**config.mk**
```make
export PLATFORM = asap7
export DESIGN_NAME = j1_wb_uart_flat
export DESIGN_NICKNAME = d
export VERILOG_FILES = /design/src/rtl/j1_wb_uart_if.sv /design/src/rtl/j1_wb_uart.sv /design/src/flat_wrapper.sv
export SDC_FILE = /design/constraint.sdc
export NUM_CORES = 1
export LEC_CHECK = 0
export BUFFER_PORTS_ARGS = -buffer_cell BUFx2_ASAP7_75t_R
export CORE_ASPECT_RATIO = 0.9
export CORE_MARGIN = 1.2
export CORE_UTILIZATION = 45
export CORNER = TC
export CTS_CLUSTER_SIZE = 8
export DETAILED_ROUTE_END_ITERATION = 10
export PLACE_DENSITY = 0.71
export SKIP_LAST_GASP = 1
export SYNTH_ARGS = -nofsm -noshare
export SYNTH_HDL_FRONTEND = slang
export SYNTH_SLANG_ARGS = --single-unit
export TNS_END_PERCENT = 50
```
**constraint.sdc**
```tcl
# times in ps, capacitances in fF
create_clock -name clk -period 1435 [get_ports clk]
set_clock_uncertainty 15 [all_clocks]
set_input_delay 430.5 -clock clk [delete_from_list [all_inputs] [get_ports clk]]
set_output_delay 430.5 -clock clk [all_outputs]
set_load 0.5 [all_outputs]
```
**src/rtl/j1_wb_uart_if.sv**
```systemverilog
// Wishbone bus bundle between the J1 master and its slaves.
// dat_m carries master write data, dat_s carries slave read data.
interface if_wb;
  logic        cyc;
  logic        stb;
  logic        we;
  logic [15:0] adr;
  logic [15:0] dat_m;
  logic [15:0] dat_s;
  logic        ack;

  modport master (output cyc, output stb, output we, output adr, output dat_m,
                  input dat_s, input ack);
  modport slave  (input cyc, input stb, input we, input adr, input dat_m,
                  output dat_s, output ack);
endinterface

```
**src/rtl/j1_wb_uart.sv**
```systemverilog
// Wishbone slave 8N1 UART: TX FIFO, RX storage, sticky error flags and a level interrupt.
// Define UART_RX_FIFO_EN for a FIFO_DEPTH-entry RX FIFO; otherwise RX uses one holding register.
module j1_wb_uart #(
  parameter int unsigned CLK_DIV    = 217,
  parameter int unsigned FIFO_DEPTH = 16
) (
  input  logic clk,
  input  logic reset,
  if_wb.slave  wb,
  input  logic rxd,
  output logic txd,
  output logic irq
);

  localparam int unsigned PtrW = $clog2(FIFO_DEPTH);
  localparam int unsigned CntW = PtrW + 1;
  localparam logic [CntW-1:0] DepthCnt = CntW'(FIFO_DEPTH);
  localparam logic [15:0] DivFull = 16'(CLK_DIV - 1);
  localparam logic [15:0] DivHalf = 16'(CLK_DIV / 2 - 1);

  typedef enum logic [1:0] {StTxIdle, StTxStart, StTxData, StTxStop} tx_state_e;
  typedef enum logic [2:0] {StRxIdle, StRxStart, StRxData, StRxStop, StRxBreak} rx_state_e;

  // Bus decode; every side effect lands on the edge that raises ack.
  logic access, rd_data, rd_status, wr_data, wr_ctrl;
  logic ack_q, ack_d;
  logic [15:0] rdata_q, rdata_d;

  assign access    = wb.cyc & wb.stb & ~ack_q;
  assign rd_data   = access & ~wb.we & (wb.adr[1:0] == 2'd0);
  assign rd_status = access & ~wb.we & (wb.adr[1:0] == 2'd1);
  assign wr_data   = access &  wb.we & (wb.adr[1:0] == 2'd0);
  assign wr_ctrl   = access &  wb.we & (wb.adr[1:0] == 2'd2);
  assign ack_d     = access;

  logic unused_bits;
  assign unused_bits = ^{wb.adr[15:2], wb.dat_m[15:8]};

  logic rx_ie_q, rx_ie_d, tx_ie_q, tx_ie_d;
  logic rx_ovr_q, rx_ovr_d, frame_err_q, frame_err_d, tx_drop_q, tx_drop_d;
  logic irq_q, irq_d;

  // ---------------- TX FIFO ----------------
  logic [7:0]      tx_mem_q [FIFO_DEPTH];
  logic [PtrW-1:0] tx_wptr_q, tx_wptr_d, tx_rptr_q, tx_rptr_d;
  logic [CntW-1:0] tx_cnt_q, tx_cnt_d;
  logic            tx_full, tx_empty, tx_push, tx_pop, tx_idle;
  logic [7:0]      tx_head;

  assign tx_full  = (tx_cnt_q == DepthCnt);
  assign tx_empty = (tx_cnt_q == '0);
  assign tx_head  = tx_mem_q[tx_rptr_q];
  assign tx_push  = wr_data & ~tx_full;

  always_comb begin
    tx_wptr_d = tx_wptr_q + PtrW'(tx_push);
    tx_rptr_d = tx_rptr_q + PtrW'(tx_pop);
    tx_cnt_d  = tx_cnt_q + CntW'(tx_push) - CntW'(tx_pop);
  end

  always_ff @(posedge clk) begin
    if (tx_push) tx_mem_q[tx_wptr_q] <= wb.dat_m[7:0];
  end

  // ---------------- TX shifter ----------------
  tx_state_e   tx_state_q, tx_state_d;
  logic [15:0] tx_div_q, tx_div_d;
  logic [2:0]  tx_bit_q, tx_bit_d;
  logic [7:0]  tx_shift_q, tx_shift_d;
  logic        txd_q, txd_d;

  assign tx_idle = tx_empty & (tx_state_q == StTxIdle);

  always_comb begin
    tx_state_d = tx_state_q;
    tx_div_d   = tx_div_q;
    tx_bit_d   = tx_bit_q;
    tx_shift_d = tx_shift_q;
    tx_pop     = 1'b0;
    unique case (tx_state_q)
      StTxIdle: begin
        if (!tx_empty) begin
          tx_pop     = 1'b1;
          tx_shift_d = tx_head;
          tx_div_d   = DivFull;
          tx_state_d = StTxStart;
        end
      end
      StTxStart: begin
        if (tx_div_q == '0) begin
          tx_div_d   = DivFull;
          tx_bit_d   = 3'd0;
          tx_state_d = StTxData;
        end else begin
          tx_div_d = tx_div_q - 16'd1;
        end
      end
      StTxData: begin
        if (tx_div_q == '0) begin
          tx_div_d   = DivFull;
          tx_shift_d = {1'b0, tx_shift_q[7:1]};
          tx_bit_d   = tx_bit_q + 3'd1;
          if (tx_bit_q == 3'd7) tx_state_d = StTxStop;
        end else begin
          tx_div_d = tx_div_q - 16'd1;
        end
      end
      StTxStop: begin
        if (tx_div_q == '0) begin
          // Chain straight into the next start bit when more data is queued.
          if (!tx_empty) begin
            tx_pop     = 1'b1;
            tx_shift_d = tx_head;
            tx_div_d   = DivFull;
            tx_state_d = StTxStart;
          end else begin
            tx_state_d = StTxIdle;
          end
        end else begin
          tx_div_d = tx_div_q - 16'd1;
        end
      end
      default: tx_state_d = StTxIdle;
    endcase
  end

  always_comb begin
    unique case (tx_state_q)
      StTxStart: txd_d = 1'b0;
      StTxData:  txd_d = tx_shift_q[0];
      default:   txd_d = 1'b1;
    endcase
  end

  assign txd = txd_q;

  // ---------------- RX sampler ----------------
  logic [1:0]  rx_sync_q, rx_sync_d;
  logic        rx_prev_q, rx_prev_d, rxd_s, rx_fall;
  rx_state_e   rx_state_q, rx_state_d;
  logic [15:0] rx_div_q, rx_div_d;
  logic [2:0]  rx_bit_q, rx_bit_d;
  logic [7:0]  rx_shift_q, rx_shift_d;
  logic        rx_push, frame_set;

  assign rx_sync_d = {rx_sync_q[0], rxd};
  assign rxd_s     = rx_sync_q[1];
  assign rx_prev_d = rxd_s;
  assign rx_fall   = rx_prev_q & ~rxd_s;

  always_comb begin
    rx_state_d = rx_state_q;
    rx_div_d   = rx_div_q;
    rx_bit_d   = rx_bit_q;
    rx_shift_d = rx_shift_q;
    rx_push    = 1'b0;
    frame_set  = 1'b0;
    unique case (rx_state_q)
      StRxIdle: begin
        if (rx_fall) begin
          rx_div_d   = DivHalf;
          rx_state_d = StRxStart;
        end
      end
      StRxStart: begin
        if (rx_div_q == '0) begin
          if (rxd_s) begin
            rx_state_d = StRxIdle;
          end else begin
            rx_div_d   = DivFull;
            rx_bit_d   = 3'd0;
            rx_state_d = StRxData;
          end
        end else begin
          rx_div_d = rx_div_q - 16'd1;
        end
      end
      StRxData: begin
        if (rx_div_q == '0) begin
          rx_div_d   = DivFull;
          rx_shift_d = {rxd_s, rx_shift_q[7:1]};
          rx_bit_d   = rx_bit_q + 3'd1;
          if (rx_bit_q == 3'd7) rx_state_d = StRxStop;
        end else begin
          rx_div_d = rx_div_q - 16'd1;
        end
      end
      StRxStop: begin
        if (rx_div_q == '0) begin
          if (rxd_s) begin
            rx_push    = 1'b1;
            rx_state_d = StRxIdle;
          end else begin
            frame_set  = 1'b1;
            rx_state_d = StRxBreak;
          end
        end else begin
          rx_div_d = rx_div_q - 16'd1;
        end
      end
      StRxBreak: begin
        if (rxd_s) rx_state_d = StRxIdle;
      end
      default: rx_state_d = StRxIdle;
    endcase
  end

  // ---------------- RX storage ----------------
  logic       rx_valid, rx_pop, rx_accept, rx_ovr_set;
  logic [7:0] rx_head;

  assign rx_pop     = rd_data & rx_valid;
  assign rx_ovr_set = rx_push & ~rx_accept;

`ifdef UART_RX_FIFO_EN
  logic [7:0]      rx_mem_q [FIFO_DEPTH];
  logic [PtrW-1:0] rx_wptr_q, rx_wptr_d, rx_rptr_q, rx_rptr_d;
  logic [CntW-1:0] rx_cnt_q, rx_cnt_d;
  logic            rx_full;

  assign rx_full   = (rx_cnt_q == DepthCnt);
  assign rx_valid  = (rx_cnt_q != '0);
  assign rx_head   = rx_mem_q[rx_rptr_q];
  // A pop in the same cycle frees the slot, so a full FIFO still accepts.
  assign rx_accept = rx_push & (~rx_full | rx_pop);

  always_comb begin
    rx_wptr_d = rx_wptr_q + PtrW'(rx_accept);
    rx_rptr_d = rx_rptr_q + PtrW'(rx_pop);
    rx_cnt_d  = rx_cnt_q + CntW'(rx_accept) - CntW'(rx_pop);
  end

  always_ff @(posedge clk) begin
    if (rx_accept) rx_mem_q[rx_wptr_q] <= rx_shift_q;
  end

  always_ff @(posedge clk or posedge reset) begin
    if (reset) begin
      rx_wptr_q <= '0;
      rx_rptr_q <= '0;
      rx_cnt_q  <= '0;
    end else begin
      rx_wptr_q <= rx_wptr_d;
      rx_rptr_q <= rx_rptr_d;
      rx_cnt_q  <= rx_cnt_d;
    end
  end
`else
  logic [7:0] rx_hold_q, rx_hold_d;
  logic       rx_full_q, rx_full_d;

  assign rx_valid  = rx_full_q;
  assign rx_head   = rx_hold_q;
  assign rx_accept = rx_push & (~rx_full_q | rx_pop);

  always_comb begin
    rx_full_d = rx_accept | (rx_full_q & ~rx_pop);
    rx_hold_d = rx_accept ? rx_shift_q : rx_hold_q;
  end

  always_ff @(posedge clk or posedge reset) begin
    if (reset) begin
      rx_hold_q <= 8'h00;
      rx_full_q <= 1'b0;
    end else begin
      rx_hold_q <= rx_hold_d;
      rx_full_q <= rx_full_d;
    end
  end
`endif

  // ---------------- Registers, flags, read mux ----------------
  always_comb begin
    rx_ie_d     = wr_ctrl ? wb.dat_m[0] : rx_ie_q;
    tx_ie_d     = wr_ctrl ? wb.dat_m[1] : tx_ie_q;
    // Set wins over the read-clear so a coincident event is not lost.
    rx_ovr_d    = (rx_ovr_q & ~rd_status) | rx_ovr_set;
    frame_err_d = (frame_err_q & ~rd_status) | frame_set;
    tx_drop_d   = (tx_drop_q & ~rd_status) | (wr_data & tx_full);
    irq_d       = (rx_ie_q & rx_valid) | (tx_ie_q & tx_idle);
  end

  always_comb begin
    rdata_d = 16'h0000;
    if (access && !wb.we) begin
      case (wb.adr[1:0])
        2'd0:    rdata_d = rx_valid ? {8'h00, rx_head} : 16'h0000;
        2'd1:    rdata_d = {10'h000, tx_drop_q, frame_err_q, rx_ovr_q, tx_idle, tx_full, rx_valid};
        2'd2:    rdata_d = {14'h0000, tx_ie_q, rx_ie_q};
        default: rdata_d = 16'h0000;
      endcase
    end
  end

  assign wb.ack   = ack_q;
  assign wb.dat_s = rdata_q;
  assign irq      = irq_q;

  always_ff @(posedge clk or posedge reset) begin
    if (reset) begin
      ack_q       <= 1'b0;
      rdata_q     <= 16'h0000;
      rx_ie_q     <= 1'b0;
      tx_ie_q     <= 1'b0;
      rx_ovr_q    <= 1'b0;
      frame_err_q <= 1'b0;
      tx_drop_q   <= 1'b0;
      irq_q       <= 1'b0;
    end else begin
      ack_q       <= ack_d;
      rdata_q     <= rdata_d;
      rx_ie_q     <= rx_ie_d;
      tx_ie_q     <= tx_ie_d;
      rx_ovr_q    <= rx_ovr_d;
      frame_err_q <= frame_err_d;
      tx_drop_q   <= tx_drop_d;
      irq_q       <= irq_d;
    end
  end

  always_ff @(posedge clk or posedge reset) begin
    if (reset) begin
      tx_wptr_q  <= '0;
      tx_rptr_q  <= '0;
      tx_cnt_q   <= '0;
      tx_state_q <= StTxIdle;
      tx_div_q   <= 16'h0000;
      tx_bit_q   <= 3'd0;
      tx_shift_q <= 8'h00;
      txd_q      <= 1'b1;
    end else begin
      tx_wptr_q  <= tx_wptr_d;
      tx_rptr_q  <= tx_rptr_d;
      tx_cnt_q   <= tx_cnt_d;
      tx_state_q <= tx_state_d;
      tx_div_q   <= tx_div_d;
      tx_bit_q   <= tx_bit_d;
      tx_shift_q <= tx_shift_d;
      txd_q      <= txd_d;
    end
  end

  always_ff @(posedge clk or posedge reset) begin
    if (reset) begin
      rx_sync_q  <= 2'b11;
      rx_prev_q  <= 1'b1;
      rx_state_q <= StRxIdle;
      rx_div_q   <= 16'h0000;
      rx_bit_q   <= 3'd0;
      rx_shift_q <= 8'h00;
    end else begin
      rx_sync_q  <= rx_sync_d;
      rx_prev_q  <= rx_prev_d;
      rx_state_q <= rx_state_d;
      rx_div_q   <= rx_div_d;
      rx_bit_q   <= rx_bit_d;
      rx_shift_q <= rx_shift_d;
    end
  end

endmodule

```
**src/flat_wrapper.sv**
```systemverilog
// flat-port wrapper written by rule: the top's interface ports become plain ports
module j1_wb_uart_flat 
#(
  parameter int unsigned CLK_DIV    = 217,
  parameter int unsigned FIFO_DEPTH = 16
)
  (clk, reset, rxd, txd, irq, wb_cyc, wb_stb, wb_we, wb_adr, wb_dat_m, wb_dat_s, wb_ack);
  if_wb wb_i ();
  input  logic clk;
  input  logic reset;
  input  logic rxd;
  output logic txd;
  output logic irq;
  input wire logic [$bits(wb_i.cyc)-1:0] wb_cyc;
  input wire logic [$bits(wb_i.stb)-1:0] wb_stb;
  input wire logic [$bits(wb_i.we)-1:0] wb_we;
  input wire logic [$bits(wb_i.adr)-1:0] wb_adr;
  input wire logic [$bits(wb_i.dat_m)-1:0] wb_dat_m;
  output wire logic [$bits(wb_i.dat_s)-1:0] wb_dat_s;
  output wire logic [$bits(wb_i.ack)-1:0] wb_ack;
  assign wb_i.cyc = wb_cyc;
  assign wb_i.stb = wb_stb;
  assign wb_i.we = wb_we;
  assign wb_i.adr = wb_adr;
  assign wb_i.dat_m = wb_dat_m;
  assign wb_dat_s = wb_i.dat_s;
  assign wb_ack = wb_i.ack;
  j1_wb_uart #(.CLK_DIV(CLK_DIV), .FIFO_DEPTH(FIFO_DEPTH)) u_core (.clk(clk), .reset(reset), .wb(wb_i), .rxd(rxd), .txd(txd), .irq(irq));
endmodule
```
==> metrics, run 1 <==
Synth cell types=44; first drt pass iteration count=4; CP required=1492 ps; f_max=around 1400 MHz; CP max FO=21; largest cells by area after synthesis=DFFASRHQNx1 23%, DFFHQNx1 22%, NAND2x1 11%, OA21x2 9.3%, OA211x2 4.7%; WL/cell=about 2.1 um; dominant synthesized flop cell=DFFHQNx1; Total GRT Usage=7.47%; setup TNS=0 ps; Yosys reg bits=about 230; RSZ-0062 raised after global routing=no; Switching Fraction=between 20% and 30%; Vias/cell=between 7 and 8; Crit. End Element=register; DR vias=between 10000 and 15000; Cell Area, Synth=around 170 sq um; max_slew headroom=between 10% and 20%; reg2reg start=u_core.tx_div_q[0]; HP Class=reg -> reg; hold_sp=u_core.rx_sync_q[0]; Initial Util=a little under half; hold depth=1; first-pass GRT wire length=approximately 4.7 mm; CTS Root Cell=BUFx4; CP max stage cell=OR4x1; cell mode on critical path=AND2x2; clk sinks=228; share of cells above drive strength 1=around 29%; Comb power frac=approximately a fifth; Setup Crit Path Kind=in -> reg; Clock power frac=32.5%; Setup-failing EPs final=0; routability-driven placement congestion ratio=0.534; cells along the critical path=BUFx2 > NAND3x1 > OR4x1 > NOR2x1 > AND2x2 > FAx1 > AND4x1 > INVx1 > AND2x2 > XNOR2x2; FF-to-FF End=u_core.tx_cnt_q[4]; endpoints failing hold=0; multi-input combinational cell area=78.4 sq um; Max-Cap Viols=0; internal power=between 0.3 and 0.4 mW; status=complete, no violations; min Tclk post-route=about 700 ps; pin count of the biggest net entering global routing=roughly 120; n_diodes=0; Synth top area share=about 23%; Final period util=between 40% and 50%; Seq. cell area=75.2 sq um; number of remaining DRC errors=0; Die Span X=around 23 um; Buf/Inv on CP=2; CTS resizes=0; CP Launch Type=input pin; Crit path max-delay family=simple AND/OR/NAND/NOR gates; worst-case reg-to-reg path depth=9; arrival time worst endpoint=about 760 ps; Clock Latency Late Sink=roughly 95 ps; Avg Cell Area, Syn=between 0.1 and 0.15 sq um; CTS tree=done; Total Power=between 0.4 and 0.5 mW; vias in the first global route=9460; switching power total=around 0.14 mW; total die area=roughly 470 sq um; Synth-to-Final Area Change=5.44%; Power Density=roughly 2800 nW/um^2; final net count=roughly 1300; placed insts=roughly 1400; Ports=57; Peak VDD IR=~1100 uV; H-Tree Depth=2; hold buffers post-CTS=0; flop2flop setup slack=slightly below 1000 ps; fillers=between 1500 and 2000; DRT iter0 DRCs=roughly 300; sequential share of power=~47%; Post-Route WL=about 3.0 mm; clock tree buffer depth=3; worst setup margin=733 ps; clock slew seen by the registers of the worst setup and hold paths=between 10 and 15 ps; Final HPWL DP=between 1.5 and 2 mm; transition time of the tightest slew-check pin=about 270 ps; IO buf count=26; Worst path max stage delay=79 ps; CTS Buf Count=34; Final Max Slew Viols=0; # rows=between 60 and 70; Die Span Y=a little over 20 um; FFs w/ async S/R, synth=43.9%; Ys Warns=1; post-route ant nets=0; synthesized instance count=approximately 1200; post-CTS setup buffers=0; CORE AREA=about 370 sq um; Hold Crit Endpoint=u_core.rx_sync_q[1]; pre-CTS setup slack=642 ps; GR Overflow Total=0; final cell count without fillers=1438; area leader, netlist=DFFASRHQNx1; sequential fraction of the synthesis area=between 40 and 50%; Leak Pwr=around 160 nW
==> cells in the final DEF, fill, tap and decap left out, types with 3 or more instances in the layout <==
| cell | count |
|---|---|
| OR5x1 | 15 |
| XOR2x2 | 6 |
| NAND2x1 | 214 |
| OAI22x1 | 17 |
| INVx3 | 4 |
| DFFASRHQNx1 | 100 |
| AOI22x1 | 4 |
| BUFx8 | 29 |
| XNOR2x2 | 11 |
| DFFHQNx1 | 128 |
| TIELOx1 | 8 |
| BUFx2 | 42 |
| OR4x1 | 15 |
| AND2x2 | 26 |
| OAI21x1 | 25 |
| OR3x1 | 21 |
| AND3x1 | 32 |
| AND4x1 | 15 |
| OA21x2 | 153 |
| AO32x1 | 3 |
| NOR2x1 | 13 |
| TIEHIx1 | 100 |
| OR2x2 | 8 |
| AND5x1 | 6 |
| AND5x2 | 3 |
| BUFx4 | 5 |
| AOI21x1 | 34 |
| INVx1 | 126 |
| OA211x2 | 68 |
| OA33x2 | 14 |
| AO21x1 | 38 |
==> power by group through the flow <==
| stage | clock network (mW) | registers (mW) | logic [mW] |
|---|---|---|---|
| 3_5_place_dp | 0 | 0.237 | 0.100 |
| 3_3_place_gp | 0 | 0.236 | 0.0987 |
| 5_1_grt | 0.170 | 0.234 | 0.106 |
| 6_report | 0.161 | 0.233 | 0.101 |
| 2_1_floorplan | 0 | 0.231 | 0.0962 |
| 4_1_cts | 0.163 | 0.233 | 0.101 |
==> flip-flops by register name, summed over array words and instances, names as in the netlist, 2 cells and up <==
register,flops
u_core.tx_state_q,2
u_core.rx_head,8
u_core.tx_rptr_q,4
u_core.tx_mem_q,128
u_core.tx_shift_q,8
u_core.rx_sync_q,2
u_core.rx_bit_q,3
u_core.rx_shift_q,8
u_core.rx_state_q,3
u_core.tx_cnt_q,5
u_core.tx_wptr_q,4
u_core.wb.dat_s,8
u_core.rx_div_q,16
u_core.tx_div_q,16
u_core.tx_bit_q,3
==> stage by stage <==
step	hold slack, ps	area [sq um]	utilization, %
2_1_floorplan	31.6	173	-
3_3_place_gp	33.1	170	46.3
3_5_place_dp	32.7	170	46.3
4_1_cts	32.4	178	48.3
5_1_grt	34.0	178	48.3
6_report	31.8	178	48.3
==> final cells by class <==
| class | instances | area share, % |
|---|---|---|
| clock buffers | 51 | 4.05 |
| clock inverters | 3 | 0.123 |
| inverters | 127 | 3.15 |
| multi-input cells | 758 | 44.2 |
| flip-flops and latches | 228 | 42.4 |
| well taps | 134 | 2.20 |
| tie cells | 108 | 2.66 |
| repair buffers | 29 | 1.25 |
==> worst register-to-register path, delay by kind of cell, from the launching register on <==
family	cells	stage delay (ps)
xor gates and xnor gates	1	27
DFF	1	83
adders and majority gates	1	26
and+or+nand+nor	5	220
AOI/OAI and AO/OA	2	65
==> cells by family after synthesis <==
family	after synthesis	synth area share, %
adder cells (fa/ha/maj)	1	0.121
AND/OR/NAND/NOR	376	20.8
AO/OA/AOI/OAI	363	24.0
other	2	0.0520
flip-flops	228	44.7
buffers and inverters	222	8.67
XOR/XNOR	18	1.72
==> cell usage after synthesis (2+ instances only) <==
master         n
OR2x2          8
AND3x1        32
OR3x1         21
AOI22x1        4
OA211x2       68
AOI21x1       34
AND2x2        26
OR5x1         15
BUFx3          5
AND4x1        15
INVx1        127
AND5x2         3
AO21x1        38
OAI22x1       17
AND4x2         2
AO221x1        2
XNOR2x2       11
NOR2x1        13
OA33x2        14
OA22x2         2
BUFx2         58
DFFHQNx1     128
AND5x1         6
AO32x1         3
OR4x1         15
NAND2x1      214
BUFx4f        10
BUFx6f        22
OAI21x1       25
DFFASRHQNx1  100
NAND3x1        2
XOR2x2         6
OA21x2       153
==> worst max path at each step <==
stage	start	to	slack (ps)	cells past startpoint
floorplan	reset	u_core.rx_prev_q	603	1
global route	wb_stb	u_core.tx_cnt_q[4]	728	10
detailed placement	wb_stb	u_core.tx_cnt_q[4]	642	10
finish	wb_stb	u_core.tx_cnt_q[4]	733	10
global placement	wb_stb	u_core.tx_cnt_q[4]	647	10
CTS	wb_stb	u_core.tx_cnt_q[4]	736	10
==> layer usage <==
metal,routed length (um),global-route usage [%]
M3,1380,14.1
M5,76,1.66
M7,0,0
M2,1240,19.2
M4,264,1.69
M6,0,0
(Power assumes the default switching activity.)
==> run 2, diff against run 1 <==
--- a/config.mk
+++ b/config.mk
@@ -5,6 +5,7 @@
 export SDC_FILE = /design/constraint.sdc
 export NUM_CORES = 1
 export LEC_CHECK = 0
+export ABC_AREA = 1
 export BUFFER_PORTS_ARGS = -buffer_cell BUFx2_ASAP7_75t_R
 export CORE_ASPECT_RATIO = 0.9
 export CORE_MARGIN = 1.2
@@ -12,7 +13,7 @@
 export CORNER = TC
 export CTS_CLUSTER_SIZE = 8
 export DETAILED_ROUTE_END_ITERATION = 10
-export PLACE_DENSITY = 0.71
+export PLACE_DENSITY = 0.7
 export SKIP_LAST_GASP = 1
 export SYNTH_ARGS = -nofsm -noshare
 export SYNTH_HDL_FRONTEND = slang
==> constraint.sdc (replaced) <==
# times in ps, capacitances in fF
create_clock -name clk -period 670 [get_ports clk]
set_clock_uncertainty 15 [all_clocks]
set_input_delay 201 -clock clk [delete_from_list [all_inputs] [get_ports clk]]
set_output_delay 201 -clock clk [all_outputs]
set_load 0.5 [all_outputs]
==> run 2 against run 1 <==
  * Synthesized cell count up 3.8%
  * Critical path depth up 1
  * Combinational power rose to 3.0 times the previous value
  * Routed wire length is 0.51% higher
  * Total power grew 140%
  * Cell count rose by 4.9%
  * Worst setup slack worse by 530 ps
  * Critical endpoint unchanged
  * Largest power group unchanged
==> metrics, run 2 <==
placed insts=between 1000 and 1500; CP required=727 ps; commonest non-fill, non-tap cell in the layout=AO21x1; Yosys reg bits=~230; Leak Pwr=around 160 nW; f_max=2130 MHz; hold buffers post-CTS=0; Ports=between 50 and 60; Seq. cell area=about 75 sq um; compound-gate portion of the synthesized area=between 20% and 30%; Reg with most FFs=u_core.tx_mem_q; DR vias=10691; cell mode on critical path=OR3x1; max_slew headroom=25.3%; CTS resizes=0; routability-driven placement congestion ratio=0.536; cell with the most instances after synthesis=AO21x1; HP Class=reg -> reg; post-route ant nets=0; WL M2=roughly 1.2 mm; area leader, netlist=DFFASRHQNx1; multi-input combinational cell area=~86 sq um; max reg flops=between 100 and 150; RSZ-0062 raised after global routing=no; simple-gate share of the synthesized area=21.5%; arrival time worst endpoint=528 ps; cells along the critical path=NAND3x1 > OR3x1 > INVx1 > NOR2x2 > NAND2x2 > AND2x4 > NOR2x1 > FAx1 > OR3x1 > AO22x1 > XOR2x2; Die Span Y=21.0 um; CTS Buf Count=34; Peak VDD IR=~1800 uV; final net count=roughly 1400; clock tree buffer depth=3; dominant synthesized flop cell=DFFHQNx1; largest family of logic cells by synthesized area=compound AO/OA/AOI/OAI gates; Setup Crit Path Kind=reg -> reg; XOR/XNOR Fraction of Synth Area=under 10%; largest cells by area after synthesis=DFFASRHQNx1 22%, DFFHQNx1 21%, AO21x1 11%, OAI21x1 11%, NAND2x1 8.8%; Crit. End Element=register; Power Density=between 6000 and 7000 nW/um^2; total die area=between 400 and 500 sq um; min Tclk post-route=between 400 and 500 ps; status=complete, no violations; Final Max Slew Viols=0; setup TNS=0 ps; FFs w/ async S/R, synth=a little over two fifths; final cell count without fillers=between 1500 and 2000; Synth cell types=43; Worst path max stage delay=between 90 and 100 ps; Vias/cell=7.08; Clock Latency Late Sink=slightly above 90 ps; synthesized instance count=1256; share of cells above drive strength 1=14.3%; transition time of the tightest slew-check pin=between 200 and 250 ps; commonest cells after routing, fill and taps aside=213 x AO21x1, 174 x NAND2x1, 157 x OAI21x1; CTS Root Cell=BUFx4; pin count of the biggest net entering global routing=between 60 and 70; Crit path max-delay family=simple AND/OR/NAND/NOR gates; Total Power=between 1 and 1.5 mW; Synth top area share=21.8%; clock slew seen by the registers of the worst setup and hold paths=between 10 and 15 ps; clk sinks=roughly 230; routed wl M4=~250 um; biggest regs=u_core.tx_mem_q: 128 flops, u_core.rx_div_q: 16 flops, u_core.tx_div_q: 16 flops; Final period util=between 70% and 80%; CTS tree=done; Max-Cap Viols=0; Buf/Inv on CP=1; # rows=slightly below 70; synthesized-area fraction occupied by adder cells=less than 1%; sequential fraction of the synthesis area=between 40 and 50%; H-Tree Depth=2; CP Launch Type=register; CORE AREA=around 380 sq um; Total GRT Usage=7.59%; Die Span X=roughly 23 um; Post-Route WL=approximately 3.0 mm; first-pass GRT wire length=~4.9 mm; DRT iter0 DRCs=220; CP max stage cell=DFFASRHQNx1; Synth top cells by count=213 x AO21x1, 174 x NAND2x1, 157 x OAI21x1, 128 x DFFHQNx1, 114 x INVx1; n_diodes=0; WL/cell=1.97 um; Avg Cell Area, Syn=between 0.1 and 0.15 sq um; CP max FO=7; GR Overflow Total=0; Ys Warns=1; Final HPWL DP=~2 mm; first drt pass iteration count=4; M3 Wirelength=around 1.4 mm; post-CTS setup buffers=0; Initial Util=45.9%; fillers=around 1900; Synth-to-Final Area Change=6.69%; number of remaining DRC errors=0; Cell Area, Synth=between 150 and 200 sq um; endpoints failing hold=0; Setup-failing EPs final=0; IO buf count=26; vias in the first global route=around 9900
## run 2: changes by cell type in the layout (fill, tap and decap cells not counted), sizes merged, moves of 19 or more
cell / previous run / this run
OA211: 68 / 2
NOR2: 14 / 92
AO21: 38 / 218
NAND3: 2 / 25
OA21: 153 / 9
NAND2: 215 / 186
OAI21: 25 / 157
XOR2: 6 / 25
## run 2: where the power goes
| group | switching (mW) | internal, mW | leakage [nW] |
|---|---|---|---|
| Combinational | 0.185 | 0.123 | 105 |
| Clock | 0.143 | 0.196 | 9.35 |
| Sequential | 0.0634 | 0.470 | 43.4 |
| Total | 0.391 | 0.789 | 158 |
## run 2: through the flow
stage | utilization, % | hold slack [ps] | setup WS [ps] | area [sq um]
detailed placement | 47.0 | 32.3 | 165 | 178
global route | 49.0 | 30.2 | 183 | 185
global placement | 47.0 | 32.6 | 169 | 178
CTS | 49.0 | 28.9 | 199 | 185
finish | 49.0 | 28.1 | 200 | 185
floorplan | - | 31.6 | 67.5 | 178
## run 2: kinds of logic after synthesis
logic type	after synthesis
AO/OA/AOI/OAI	433
AND/OR/NAND/NOR	371
flip-flops	228
buffers and inverters	194
XOR/XNOR	27
other	2
adder cells (fa/ha/maj)	1
## run 2: worst reg2reg max path, stage by stage, from the launching register on
cell	delay [ps]
DFFASRHQNx1	91
NAND3x1	38
OR3x1	51
INVx1	47
NOR2x2	26
NAND2x2	17
AND2x4	23
NOR2x1	13
FAx1	30
OR3x1	36
AO22x1	28
XOR2x2	33
## run 2: worst paths after layout
check                                         start                   to  slack, ps  cells after the start
min in group asynchronous                     reset   u_core.tx_div_q[4]        133                      2
max in group asynchronous                     reset   u_core.rx_div_q[9]        394                      3
worst min-delay path            u_core.rx_sync_q[0]  u_core.rx_sync_q[1]         28                      1
worst max register to register   u_core.tx_cnt_q[1]   u_core.tx_cnt_q[4]        200                     11
worst max-delay path             u_core.tx_cnt_q[1]   u_core.tx_cnt_q[4]        200                     11
worst min register to register  u_core.rx_sync_q[0]  u_core.rx_sync_q[1]         28                      1
## run 2: layout make-up
| cell class | count | share of cell area (%) |
|---|---|---|
| Timing Repair Buffer | 32 | 1.31 |
| Sequential cell | 228 | 40.6 |
| Multi-Input combinational cell | 832 | 46.6 |
| Inverter | 119 | 2.90 |
| Clock buffer | 53 | 3.90 |
| Tie cell | 108 | 2.55 |
| Clock inverter | 1 | 0.0393 |
| Tap cell | 136 | 2.14 |
## run 2: per-layer routing
metal	track usage [%]	vias to the layer above	part of all wire (%)
M2	18.4	6013	41
M7	0	-	0
M3	15.0	395	48
M6	0	0	0
M1	-	4220	-
M4	1.78	63	8.3
M5	1.74	0	2.5
==> run 3, diff against run 2 <==
--- a/config.mk
+++ b/config.mk
@@ -13,7 +13,7 @@
 export CORNER = TC
 export CTS_CLUSTER_SIZE = 8
 export DETAILED_ROUTE_END_ITERATION = 10
-export PLACE_DENSITY = 0.7
+export PLACE_DENSITY = 0.73
 export SKIP_LAST_GASP = 1
 export SYNTH_ARGS = -nofsm -noshare
 export SYNTH_HDL_FRONTEND = slang
==> constraint.sdc (replaced) <==
# times in ps, capacitances in fF
create_clock -name clk -period 415 [get_ports clk]
set_clock_uncertainty 15 [all_clocks]
set_input_delay 124.5 -clock clk [delete_from_list [all_inputs] [get_ports clk]]
set_output_delay 124.5 -clock clk [all_outputs]
set_load 0.5 [all_outputs]
==> run 3 against run 2 <==
  * Clock power rose by 65%
  * First-iteration DRC count grew 1.8%
  * Critical path type unchanged
  * Highest routed layer unchanged
  * Die area unchanged
==> metrics, run 3 (synthesis gave the netlist of run 2 again) <==
status=complete, no violations; Peak VDD IR=4440 uV; hold_sp=rxd; Clock Latency Late Sink=about 95 ps; routability-driven placement congestion ratio=0.542; max reg flops=between 100 and 150; Total GRT Usage=about 7.7%; Die Span Y=21.0 um; first-pass GRT wire length=~4.9 mm; Final Max Slew Viols=0; Leak Pwr=173 nW; arrival time worst endpoint=about 460 ps; FF-to-FF End=u_core.tx_cnt_q[4]; Final period util=97.0%; Max-Cap Viols=0; CP max stage cell=DFFASRHQNx1; Die Span X=23.1 um; number of remaining DRC errors=0; Setup-failing EPs final=0; biggest regs=u_core.tx_mem_q: 128 flops, u_core.rx_div_q: 16 flops, u_core.tx_div_q: 16 flops; GR Overflow Total=0; endpoints failing hold=0; hold depth=1; CTS Buf Count=34; clk sinks=roughly 230; post-route ant nets=0; # rows=68; DRT iter0 DRCs=224; Crit path max-delay family=simple AND/OR/NAND/NOR gates; CP max FO=3; clock tree buffer depth=3; Ports=57; HP Class=in -> reg; commonest cells after routing, fill and taps aside=213 x AO21x1, 174 x NAND2x1, 157 x OAI21x1; min Tclk post-route=between 400 and 500 ps; pin count of the biggest net entering global routing=67; placed insts=around 1500; CORE AREA=379 sq um; max_slew headroom=around 47%; H-Tree Depth=2; Worst path max stage delay=between 70 and 80 ps; Power Density=10100 nW/um^2; IO buf count=26; internal power=between 1 and 1.5 mW; total die area=~490 sq um; f_max=between 2000 and 2500 MHz; Switching Fraction=around a third; final net count=between 1000 and 1500; CP Launch Type=register; Buf/Inv on CP=1; Hold Crit Endpoint=u_core.rx_sync_q[0]; Crit. End Element=register; commonest non-fill, non-tap cell in the layout=AO21x1; multi-input combinational cell area=86.4 sq um; Reg with most FFs=u_core.tx_mem_q; sequential share of power=between 40% and 50%; Comb power frac=26.8%; Setup Crit Path Kind=reg -> reg; Seq. cell area=between 70 and 80 sq um; CP required=around 470 ps; hold buffers post-CTS=0; transition time of the tightest slew-check pin=171 ps; reg2reg start=u_core.tx_div_q[11]; Final HPWL DP=between 2 and 2.5 mm; DR vias=between 10000 and 15000; clock slew seen by the registers of the worst setup and hold paths=approximately 14 ps; CTS Root Cell=BUFx4; fillers=around 1900; first drt pass iteration count=4; CTS tree=done; vias in the first global route=between 10000 and 15000; final cell count without fillers=1570; flop2flop setup slack=approximately 13 ps; n_diodes=0; worst-case reg-to-reg path depth=13; WL/cell=roughly 1.9 um; Clock power frac=29.0%; Initial Util=between 40 and 50%; RSZ-0062 raised after global routing=no; cells along the critical path=NAND2x1 > NOR2x1 > NAND2x1 > NOR2x2 > AOI21x1 > NOR2x2 > NAND2x2 > AND2x4 > NOR2x2 > FAx1 > INVx1 > AO22x1 > XOR2x2; share of cells above drive strength 1=between 10% and 20%; Post-Route WL=~3.0 mm; Vias/cell=about 7.0; cell mode on critical path=NOR2x2; switching power total=between 0.6 and 0.7 mW; Synth-to-Final Area Change=10.3%; final hold slack=17.2 ps
run 3: routing by layer:
layer | track usage, % | vias to the layer above | wire length, um
M5 | 1.68 | 0 | 70
M4 | 1.71 | 60 | 301
M1 | - | 4341 | -
M7 | 0 | - | 0
M6 | 0 | 0 | 0
M2 | 18.5 | 6132 | 1180
M3 | 15.4 | 526 | 1490
run 3: power groups by stage:
stage	Combinational, mW	Sequential, mW	Clock [mW]
after floorplan	0.477	0.865	0
final	0.518	0.857	0.561
after global routing	0.546	0.864	0.591
after global placement	0.510	0.870	0
after CTS	0.518	0.857	0.568
after detailed placement	0.517	0.873	0
run 3: worst max path at each step:
stage	start	cells past startpoint	slack (ps)	endpoint
2_1_floorplan	u_core.tx_div_q[4]	13	-10	u_core.tx_cnt_q[4]
3_3_place_gp	u_core.tx_div_q[1]	13	5	u_core.tx_cnt_q[4]
3_5_place_dp	u_core.tx_div_q[1]	13	3	u_core.tx_cnt_q[4]
4_1_cts	u_core.tx_div_q[0]	13	0.02	u_core.tx_cnt_q[4]
5_1_grt	u_core.tx_div_q[11]	13	0.07	u_core.tx_cnt_q[4]
6_report	u_core.tx_div_q[11]	13	13	u_core.tx_cnt_q[4]
run 3: what timing repair did:
item | 4_1_cts | 5_1_grt
setup buffers | 1 | 10
setup endpoints to repair | 1 | 1
gates resized for setup | 0 | 1
pin swaps | 0 | 10
run 3: metrics by stage:
stage               util [%]  setup WS, ps  area (sq um)  TNS [ps]  power (mW)
detailed placement      48.4          3.48           183         0        1.39
finish                  50.6          12.6           192         0        1.94
CTS                     50.4        0.0241           191         0        1.94
global route            50.6        0.0668           192         0        2.00
global placement        48.4          5.29           183         0        1.38
floorplan                  -         -10.2           178     -10.2        1.34
run 3: layout make-up:
cell class                 count  area share (%)
inverter                     119            2.81
clock inverter                 2          0.0760
timing repair buffer          92            4.43
tie                          108            2.46
sequential                   228            39.2
multi-input combinational    832            45.1
tap                          136            2.07
clock buffer                  53            3.85
run 3: worst reg2reg max path, stage by stage, from the launching register on:
cell         delay, ps
DFFASRHQNx1         70
NAND2x1             27
NOR2x1              16
NAND2x1             24
NOR2x2              19
AOI21x1             27
NOR2x2              22
NAND2x2             19
AND2x4              24
NOR2x2              11
FAx1                36
INVx1               13
AO22x1              28
XOR2x2              33
